===== src/rtl/ram_test_pkg.sv =====
// Shared types and the expected-data rule for the RAM write/verify engine.
package ram_test_pkg;

  // Widest geometry the pattern function handles; instances narrow the result.
  localparam int MAX_ADDR_W = 8;
  localparam int MAX_DATA_W = 2 * MAX_ADDR_W;

  typedef enum logic [2:0] {
    S_IDLE,
    S_WRITE,
    S_READ,
    S_DRAIN,
    S_DONE
  } state_e;

  typedef enum logic [1:0] {
    MODE_USER = 2'b00,
    MODE_ZERO = 2'b01,
    MODE_ONES = 2'b10,
    MODE_ADDR = 2'b11
  } mode_e;

  // Word expected at addr for the given pattern; aw is the real address width,
  // so MODE_ADDR yields {~addr, addr} packed into the low 2*aw bits.
  function automatic logic [MAX_DATA_W-1:0] expected(
    input mode_e                  mode,
    input logic [MAX_DATA_W-1:0]  user,
    input logic [MAX_ADDR_W-1:0]  addr,
    input int unsigned            aw
  );
    logic [MAX_DATA_W-1:0] mask;
    logic [MAX_DATA_W-1:0] a_ext;
    mask     = (MAX_DATA_W'(1) << aw) - MAX_DATA_W'(1);
    a_ext    = MAX_DATA_W'(addr) & mask;
    expected = '0;
    case (mode)
      MODE_USER: expected = user;
      MODE_ZERO: expected = '0;
      MODE_ONES: expected = '1;
      MODE_ADDR: expected = ((~a_ext & mask) << aw) | a_ext;
    endcase
  endfunction

endpackage


===== src/rtl/ram_bist_sequencer_if.sv =====
// RAM-side bus between the sequencer (master) and the lab RAM (slave).
interface ram_bist_sequencer_if #(
  parameter int ADDR_W = 4,
  parameter int DATA_W = 8
);
  logic [ADDR_W-1:0] ram_address;
  logic [DATA_W-1:0] ram_data;
  logic              ram_wren;
  logic [DATA_W-1:0] ram_q;

  modport master (output ram_address, ram_data, ram_wren, input ram_q);
  modport slave  (input ram_address, ram_data, ram_wren, output ram_q);
endinterface


===== src/rtl/ram_pattern_gen.sv =====
// Combinational expected-data generator for one address.
module ram_pattern_gen
  import ram_test_pkg::*;
#(
  parameter int ADDR_W = 4,
  parameter int DATA_W = 8
) (
  input  mode_e             mode,
  input  logic [DATA_W-1:0] user,
  input  logic [ADDR_W-1:0] addr,
  output logic [DATA_W-1:0] data
);
  // Widen into the package function's fixed-width domain, then trim back.
  assign data = DATA_W'(expected(mode, MAX_DATA_W'(user), MAX_ADDR_W'(addr), ADDR_W));
endmodule


===== src/rtl/ram_bist_sequencer.sv =====
// Write-then-verify sequencer for the lab RAM: fills every address with a
// pattern, reads it all back, counts mismatches and records the first one.
module ram_bist_sequencer
  import ram_test_pkg::*;
#(
  parameter int ADDR_W = 4,
  parameter int DATA_W = 8,
  parameter int RD_LAT = 1
) (
  input  logic                  clock,
  input  logic                  clear,
  input  logic                  start,
  input  logic [1:0]            mode,
  input  logic [DATA_W-1:0]     DataIn,
  ram_bist_sequencer_if.master  ram,
  output logic                  busy,
  output logic                  done,
  output logic                  pass,
  output logic [ADDR_W:0]       err_count,
  output logic [ADDR_W-1:0]     fail_address,
  output logic [DATA_W-1:0]     fail_data
);
  localparam logic [ADDR_W-1:0] ADDR_MAX   = '1;
  localparam logic [1:0]        DRAIN_LAST = 2'(RD_LAT - 1);

  state_e                    state_q, state_d;
  mode_e                     mode_q, mode_d;
  logic [DATA_W-1:0]         user_q, user_d;
  logic [ADDR_W-1:0]         addr_q, addr_d;
  logic [DATA_W-1:0]         wdata_q, wdata_d;
  logic                      wren_q, wren_d;
  logic [1:0]                drain_q, drain_d;
  logic [RD_LAT:1]           vld_pipe_q, vld_pipe_d;
  logic [RD_LAT:1][ADDR_W-1:0] apipe_q, apipe_d;
  logic [ADDR_W:0]           err_q, err_d;
  logic [ADDR_W-1:0]         faddr_q, faddr_d;
  logic [DATA_W-1:0]         fdata_q, fdata_d;
  logic                      pass_q, pass_d;

  // A run may launch from IDLE or straight out of DONE so a held start
  // re-runs back to back with no idle gap.
  logic              launch;
  mode_e             wr_mode;
  logic [DATA_W-1:0] wr_user;
  logic [ADDR_W-1:0] wr_addr;
  logic [DATA_W-1:0] wr_exp;
  logic [DATA_W-1:0] cmp_exp;

  assign launch  = start && (state_q == S_IDLE || state_q == S_DONE);
  // Write-path generator looks at the word that will be driven next cycle.
  assign wr_mode = launch ? mode_e'(mode) : mode_q;
  assign wr_user = launch ? DataIn : user_q;
  assign wr_addr = launch ? '0 : addr_q + 1'b1;

  ram_pattern_gen #(.ADDR_W(ADDR_W), .DATA_W(DATA_W)) u_wr_gen (
    .mode(wr_mode), .user(wr_user), .addr(wr_addr), .data(wr_exp)
  );

  ram_pattern_gen #(.ADDR_W(ADDR_W), .DATA_W(DATA_W)) u_cmp_gen (
    .mode(mode_q), .user(user_q), .addr(apipe_q[RD_LAT]), .data(cmp_exp)
  );

  // Next-state, address counter, read delay line and result accumulation.
  always_comb begin
    state_d  = state_q;
    mode_d   = mode_q;
    user_d   = user_q;
    addr_d   = addr_q;
    wdata_d  = '0;
    wren_d   = 1'b0;
    drain_d  = drain_q;
    err_d    = err_q;
    faddr_d  = faddr_q;
    fdata_d  = fdata_q;
    pass_d   = pass_q;

    vld_pipe_d[1] = (state_q == S_READ);
    apipe_d[1]    = addr_q;
    for (int i = 2; i <= RD_LAT; i++) begin
      vld_pipe_d[i] = vld_pipe_q[i-1];
      apipe_d[i]    = apipe_q[i-1];
    end

    // Tail of the delay line lines up with ram_q for that address.
    if (vld_pipe_q[RD_LAT] && (ram.ram_q != cmp_exp)) begin
      if (err_q == '0) begin
        faddr_d = apipe_q[RD_LAT];
        fdata_d = ram.ram_q;
      end
      err_d = err_q + 1'b1;
    end

    case (state_q)
      S_IDLE, S_DONE: state_d = S_IDLE;
      S_WRITE: begin
        if (addr_q == ADDR_MAX) begin
          state_d = S_READ;
          addr_d  = '0;
        end else begin
          addr_d  = addr_q + 1'b1;
          wren_d  = 1'b1;
          wdata_d = wr_exp;
        end
      end
      S_READ: begin
        if (addr_q == ADDR_MAX) begin
          state_d = S_DRAIN;
          drain_d = '0;
        end else begin
          addr_d = addr_q + 1'b1;
        end
      end
      S_DRAIN: begin
        if (drain_q == DRAIN_LAST) begin
          state_d = S_DONE;
          pass_d  = (err_d == '0);
        end else begin
          drain_d = drain_q + 1'b1;
        end
      end
      default: state_d = S_IDLE;
    endcase

    if (launch) begin
      state_d = S_WRITE;
      mode_d  = wr_mode;
      user_d  = DataIn;
      addr_d  = '0;
      wren_d  = 1'b1;
      wdata_d = wr_exp;
      err_d   = '0;
      faddr_d = '0;
      fdata_d = '0;
      pass_d  = 1'b0;
    end
  end

  // State and output registers; clear returns everything to idle zeros.
  always_ff @(posedge clock) begin
    if (clear) begin
      state_q    <= S_IDLE;
      mode_q     <= MODE_USER;
      user_q     <= '0;
      addr_q     <= '0;
      wdata_q    <= '0;
      wren_q     <= 1'b0;
      drain_q    <= '0;
      vld_pipe_q <= '0;
      apipe_q    <= '0;
      err_q      <= '0;
      faddr_q    <= '0;
      fdata_q    <= '0;
      pass_q     <= 1'b0;
    end else begin
      state_q    <= state_d;
      mode_q     <= mode_d;
      user_q     <= user_d;
      addr_q     <= addr_d;
      wdata_q    <= wdata_d;
      wren_q     <= wren_d;
      drain_q    <= drain_d;
      vld_pipe_q <= vld_pipe_d;
      apipe_q    <= apipe_d;
      err_q      <= err_d;
      faddr_q    <= faddr_d;
      fdata_q    <= fdata_d;
      pass_q     <= pass_d;
    end
  end

  assign ram.ram_address = addr_q;
  assign ram.ram_data    = wdata_q;
  assign ram.ram_wren    = wren_q;
  assign busy            = (state_q == S_WRITE) || (state_q == S_READ) || (state_q == S_DRAIN);
  assign done            = (state_q == S_DONE);
  assign pass            = pass_q;
  assign err_count       = err_q;
  assign fail_address    = faddr_q;
  assign fail_data       = fdata_q;

endmodule


===== src/flat_wrapper.sv =====
// flat-port wrapper written by rule: the top's interface ports become plain ports
module ram_bist_sequencer_flat import ram_test_pkg::*;
#(
  parameter int ADDR_W = 4,
  parameter int DATA_W = 8,
  parameter int RD_LAT = 1
)
  (clock, clear, start, mode, DataIn, busy, done, pass, err_count, fail_address, fail_data, ram_ram_address, ram_ram_data, ram_ram_wren, ram_ram_q);
  ram_bist_sequencer_if #(.ADDR_W(ADDR_W), .DATA_W(DATA_W)) ram_i ();
  input  logic clock;
  input  logic clear;
  input  logic start;
  input  logic [1:0] mode;
  input  logic [DATA_W-1:0] DataIn;
  output logic busy;
  output logic done;
  output logic pass;
  output logic [ADDR_W:0] err_count;
  output logic [ADDR_W-1:0] fail_address;
  output logic [DATA_W-1:0] fail_data;
  output wire logic [$bits(ram_i.ram_address)-1:0] ram_ram_address;
  output wire logic [$bits(ram_i.ram_data)-1:0] ram_ram_data;
  output wire logic [$bits(ram_i.ram_wren)-1:0] ram_ram_wren;
  input wire logic [$bits(ram_i.ram_q)-1:0] ram_ram_q;
  assign ram_ram_address = ram_i.ram_address;
  assign ram_ram_data = ram_i.ram_data;
  assign ram_ram_wren = ram_i.ram_wren;
  assign ram_i.ram_q = ram_ram_q;
  ram_bist_sequencer #(.ADDR_W(ADDR_W), .DATA_W(DATA_W), .RD_LAT(RD_LAT)) u_core (.clock(clock), .clear(clear), .start(start), .mode(mode), .DataIn(DataIn), .ram(ram_i), .busy(busy), .done(done), .pass(pass), .err_count(err_count), .fail_address(fail_address), .fail_data(fail_data));
endmodule

===== config.mk =====
export PLATFORM = asap7
export DESIGN_NAME = ram_bist_sequencer_flat
export DESIGN_NICKNAME = d
export VERILOG_FILES = /design/src/rtl/ram_test_pkg.sv /design/src/rtl/ram_bist_sequencer_if.sv /design/src/rtl/ram_pattern_gen.sv /design/src/rtl/ram_bist_sequencer.sv /design/src/flat_wrapper.sv
export SDC_FILE = /design/constraint.sdc
export NUM_CORES = 1
export LEC_CHECK = 0
export BUFFER_PORTS_ARGS = -buffer_cell BUFx2_ASAP7_75t_R
export CORE_MARGIN = 1
export CORE_UTILIZATION = 50
export CORNER = BC
export DETAILED_ROUTE_END_ITERATION = 8
export PLACE_DENSITY = 0.77
export SLEW_MARGIN = 20
export SYNTH_ARGS = -nofsm -noshare
export SYNTH_HDL_FRONTEND = slang
export SYNTH_SLANG_ARGS = --single-unit

===== constraint.sdc =====
# times in ps, capacitances in fF
create_clock -name clock -period 250 [get_ports clock]
set_clock_uncertainty 5 [all_clocks]
set_input_delay 25 -clock clock [delete_from_list [all_inputs] [get_ports clock]]
set_output_delay 25 -clock clock [all_outputs]
set_load 10 [all_outputs]

# == Yosys cells after proc, flatten, opt, wreduce, memory -nomap -nowiden ==
# Index checks and enable logic that the tools add are counted.
# word_totals
register_bits,51
in_bits,21
output_inout_bits,33
elab_cells,84
# op_classes
addsub,3
eq_ne,20
mux,23
n_bitwise,4
n_reduce_logical,20
# ops
op,count
$pmux 8 s4,2
$mux 8,4
$or 8x4->8,2
$mux 4,3
$logic_not 5->1,2
$mux 3,3
$pmux 3 s3,1
$reduce_and 3->1,3
$eq 2x2->1 const B,4
$ne 8x8->1,1
$not 4->4,2
$pmux 4 s2,1
$eq 3x2->1 const B,2
$logic_not 2->1,3
$mux 2,3
$ne 2x2->1 const B,3
$ne 3x1->1 const B,2
$reduce_and 2->1,3
$add 5x1->5 const B,1
$mux 5,1
$add 4x1->4 const B,1
$eq 2x1->1 const B,2
$eq 4x4->1 const B,1
$mux 1,4
11 further kinds,16

# == Logic depth before layout (Yosys ltp) ==
# logic_depth
ltp_word,10
depth_mapped,11
ltp_nobuf,8

# == Hierarchy ==
# Synthesis repeated with hierarchy kept, for this count alone.
# unflattened
hier_cells,307
hier_area_um2,37.208
# modules_own_cells
mod,n_inst,cells_each,area_per_inst_um2,seq_area_each_um2
ram_bist_sequencer,1,263,33.359,14.872
ram_pattern_gen,2,22,1.925,0.000

# == Least setup slack after synthesis ==
# No wires, ideal clock.
# synth_timing
kind,register to register
start,register u_core.mode_q[1]
end,"register u_core.fdata_q[2], in the netlist u_core.fail_data[2]"
setup_ps,15.2
arrival_ps,228.4
required_ps,229.8
setup_slack_ps,1.4
path_stages_with_launch,11
path_buffers,3
period_less_slack_ps,248.6
cell_sequence,DFFHQNx1 > BUFx6f > AO21x1 > OA211x2 > OA33x2 > AND5x1 > OR3x1 > BUFx6f > BUFx6f > NAND2x1 > OA211x2
# synth_between
elab_chain_len,5
word_cells_on_any_way,8
cone_classes,eq/ne: 4; mux: 1; reduce/logical: 3
# synth_rtl
item,line_no,text
"start, declared",ram_bist_sequencer.sv:27,"mode_e mode_q, mode_d;"
"start signal, assigned",ram_bist_sequencer.sv:156,mode_q <= mode_d;
$eq 2x2->1 (tied with other cells),ram_test_pkg.sv:36,case (mode)
$pmux 8 s4 (*),ram_test_pkg.sv:36,
$ne 8x8->1 (*),ram_bist_sequencer.sv:85,if (vld_pipe_q[RD_LAT] && (ram.ram_q != cmp_exp)) begin
$logic_and 1x1->1 (*),ram_bist_sequencer.sv:85,
$reduce_and 2->1 (no line) (*),--,
"end signal, assigned",ram_bist_sequencer.sv:166,fdata_q <= fdata_d;
"end, declared",ram_bist_sequencer.sv:37,"logic [DATA_W-1:0] fdata_q, fdata_d;"
# Mark *: on every way between the ends. The rest lies on a longest branch, timed or not.
# A chain may end at the register's enable or synchronous reset.

# == Worst setup path after layout ==
# layout_timing
start,register u_core.mode_q[0]
end,"register u_core.err_q[4], in the netlist u_core.err_count[4]"
# layout_between
elab_chain_len,5
word_cells_on_any_way,8
cone_classes,eq/ne: 4; mux: 2; reduce/logical: 2
# layout_rtl
item,line_no,text
$eq 2x2->1 (tied with other cells),ram_test_pkg.sv:36,
$pmux 8 s4 (*),ram_test_pkg.sv:36,
$ne 8x8->1 (*),ram_bist_sequencer.sv:85,
$logic_and 1x1->1 (*),ram_bist_sequencer.sv:85,
$mux 5 (*),ram_bist_sequencer.sv:85,
"end signal, assigned",ram_bist_sequencer.sv:164,err_q <= err_d;
"end, declared",ram_bist_sequencer.sv:35,"logic [ADDR_W:0] err_q, err_d;"
# Marks and branches as above.

==> results.sh <==
export IMPL_cts_root_buf="BUFx2"
export IMPL_firstDrtPassIters=4
export IMPL_synth_common_cells="INVx1, DFFHQNx1, OA211x2"
export IMPL_grt_usage=0.07878
export IMPL_grt_pass1_wl_um=1181
export IMPL_status="finished, violations left"
export IMPL_synthAdderAreaFrac=0
export IMPL_vias_per_cell=6.609
export IMPL_netlist_instances=312
export IMPL_syn_area_per_cell_um2=0.1234
export IMPL_gp_congestion=0.5557
export IMPL_netlist_area_um2=38.49
export IMPL_drt_m2_wl_um=271
export IMPL_io_pins=54
export IMPL_final_area_um2=46.01
export IMPL_tightestPinTransition_ps=98.93
export IMPL_synth_top_area_cell="DFFHQNx1"
export IMPL_ys_seq_elements=51
export IMPL_dpl_cell_area_um2=43.99
export IMPL_powerDensity_nw_per_um2=19170
export IMPL_clk_latency_ps=42
export IMPL_max_freq_mhz=3975
export IMPL_numCtsBuffers=5
export IMPL_cp_max_fo=10
export IMPL_wl_m3_um=365
export IMPL_diodes=0
export IMPL_multi_input_area_um2=19.26
export IMPL_ant_nets=0
export IMPL_power_leakage_nw=29.87
export IMPL_cp_start_kind="flip-flop"
export IMPL_final_hold_viol_count=0
export IMPL_dp_hpwl_um=564.2
export IMPL_synthArstFlopShare=0
export IMPL_drcViolationCount=0
export IMPL_synth_xor_xnor_area_share=0.02955
export IMPL_synth_comb_area_leader="compound AO/OA/AOI/OAI gates"
export IMPL_cap_violations=0
export IMPL_fin_crit_sh=1.006
export IMPL_setup_violations=3
export IMPL_wl_per_cell_um=1.638
export IMPL_setup_tns_ps=-2.341
export IMPL_yosysUniqueCellTypes=31
export IMPL_worst_setup_path_end_kind="flip-flop"
export IMPL_slew_violations=0
export IMPL_via_count=2974
export IMPL_syn_to_final_growth_pct=19.55
export IMPL_critPathKind="reg -> reg"
export IMPL_drive_above_1_share=0.4689
export IMPL_die_x_um=10.77
export IMPL_synth_compound_area_share=0.2394
export IMPL_yosysWarnings=1
export IMPL_initial_core_util=0.5124
export IMPL_crit_arrival_ps=280
export IMPL_drtIter0Drc=86
export IMPL_rows=32
export IMPL_ff_latch_area_um2=14.87
export IMPL_drt_total_wl_um=737
export IMPL_core_area_um2=75.12
export IMPL_die_area_um2=116.1
export IMPL_cts_tree="built"
export IMPL_hold_class="in -> reg"
export IMPL_vdd_drop_max_mv=4.196
export IMPL_fin_ws_ps=-1.582
export IMPL_synth_seq_area_share=0.3864
export IMPL_r2r_slack_ps=-2
export IMPL_rsz0062_at_grt="yes"
export IMPL_violations="setup timing"
export IMPL_finalNetCount=407
export IMPL_htreeDepth=2
export IMPL_syn_nets=333
export IMPL_numPortBuffers=53
export IMPL_clockBufferDepth=2
export IMPL_die_h_um=10.77
export IMPL_grt_pass1_vias=2728
export IMPL_required_ps=279
export IMPL_grt_ovfl_total=0
export IMPL_clock_sinks=51
export IMPL_ys_flop_type="DFFHQNx1"
export IMPL_synthSimpleGateAreaFrac=0.2311
export IMPL_fillers=440
export IMPL_synth_most_common_cell="INVx1"
export IMPL_ys_top_cells_by_area="DFFHQNx1, OA211x2, INVx1"
export IMPL_grt_start_max_net_pins=25
export IMPL_total_power_w=0.0008820
export IMPL_wl_m4_um=69
export IMPL_maxSlewHeadroom=0.6908
export IMPL_synth_top_cell_area_share=0.3864
export IMPL_finalCriticalPeriod_ps=251.6
export IMPL_path_clk_slew_ps=33
-- area by class of cell --
cell class,instances,share of cell area
Inverter,57,0.05482
Multi-Input combinational cell,183,0.4186
Sequential cell,51,0.3232
Clock buffer,6,0.009506
Tap cell,64,0.04056
Timing Repair Buffer,88,0.1518
Clock inverter,1,0.001584
-- state kept, by name (all words and copies together), names as in the netlist, 3 cells and up --
| name | count |
|---|---|
| u_core.ram.ram_data | 8 |
| u_core.apipe_q | 4 |
| u_core.fail_address | 4 |
| u_core.err_count | 5 |
| u_core.ram.ram_address | 4 |
| u_core.user_q | 8 |
| u_core.state_q | 3 |
| u_core.fail_data | 8 |
-- kinds of logic (layout without fill, tap and decap cells) --
kind of cell,Yosys count,count (layout)
AO/OA/AOI/OAI,78,78
buffers and inverters,78,152
flip-flops,51,51
AND/OR/NAND/NOR,98,98
XOR/XNOR,7,7
-- power by group --
group	internal (W)	leakage [nW]	switching [W]
Sequential	0.000361	8.35	0.0000190
Clock	0.0000349	0.310	0.0000967
Combinational	0.000163	21.2	0.000208
-- per-layer routing --
layer / vias to the layer above / track usage / share of wire
M1: 1197 / - / -
M2: 1558 / 0.1717 / 0.37
M3: 177 / 0.1601 / 0.50
M4: 42 / 0.02511 / 0.094
M5: 0 / 0.02646 / 0.041
M6: 0 / 0 / 0
M7: - / 0 / 0
-- metrics by stage --
| step | hold WS (ps) | instances | worst slack [ps] | utilization |
|---|---|---|---|---|
| finish | 6.051 | 450 | -1.582 | 0.6126 |
| global route | 5.127 | 450 | -4.581 | 0.6126 |
| CTS | 4.834 | 447 | 0.3051 | 0.6079 |
| detailed placement | 36.14 | 424 | 0.1801 | 0.5856 |
| global placement | 35.14 | 424 | 3.074 | 0.5856 |
| floorplan | 31.08 | 312 | 1.399 | - |
-- path summary, 6_finish.rpt --
path,start,endpoint,depth (start not counted)
hold reg to reg,u_core.ram.ram_address[2],u_core.apipe_q[2],1
hold / removal,clear,u_core.vld_pipe_q,3
setup reg to reg,u_core.mode_q[0],u_core.err_count[4],10
setup / recovery,u_core.mode_q[0],u_core.err_count[4],10
-- layout by cell type, fill, tap and decap left out, types with 3 or more instances in the layout --
cell	netlist	routed
BUFx2	14	75
INVx1	56	55
DFFHQNx1	51	51
OA211x2	39	39
NAND2x1	20	20
AND3x1	18	18
NOR2x1	14	14
BUFx3	3	14
AND2x2	12	12
OR3x1	12	11
AO21x1	10	10
OA21x2	9	9
OR2x2	9	9
OAI21x1	8	8
XNOR2x2	5	5
OR4x1	5	5
BUFx6f	4	5
AND4x1	4	4
OA33x2	3	3
-- worst max-delay path, cell delays in order, from the launching register on --
cell and delay (ps):
DFFHQNx1 51, BUFx6f 19, OR2x2 16, AO221x1 18
INVx1 6, OA33x2 27, AND5x1 21, BUFx6f 16
OR3x2 30, OAI21x1 9, OA211x2 20
-- timing repair --
item,in CTS,in global routing
resized for setup,0,5
setup buffers,0,1
hold buffers,16,0
setup endpoints to repair,0,15
hold endpoints to repair,21,0
Note: power is estimated with default switching activity, not from simulation.
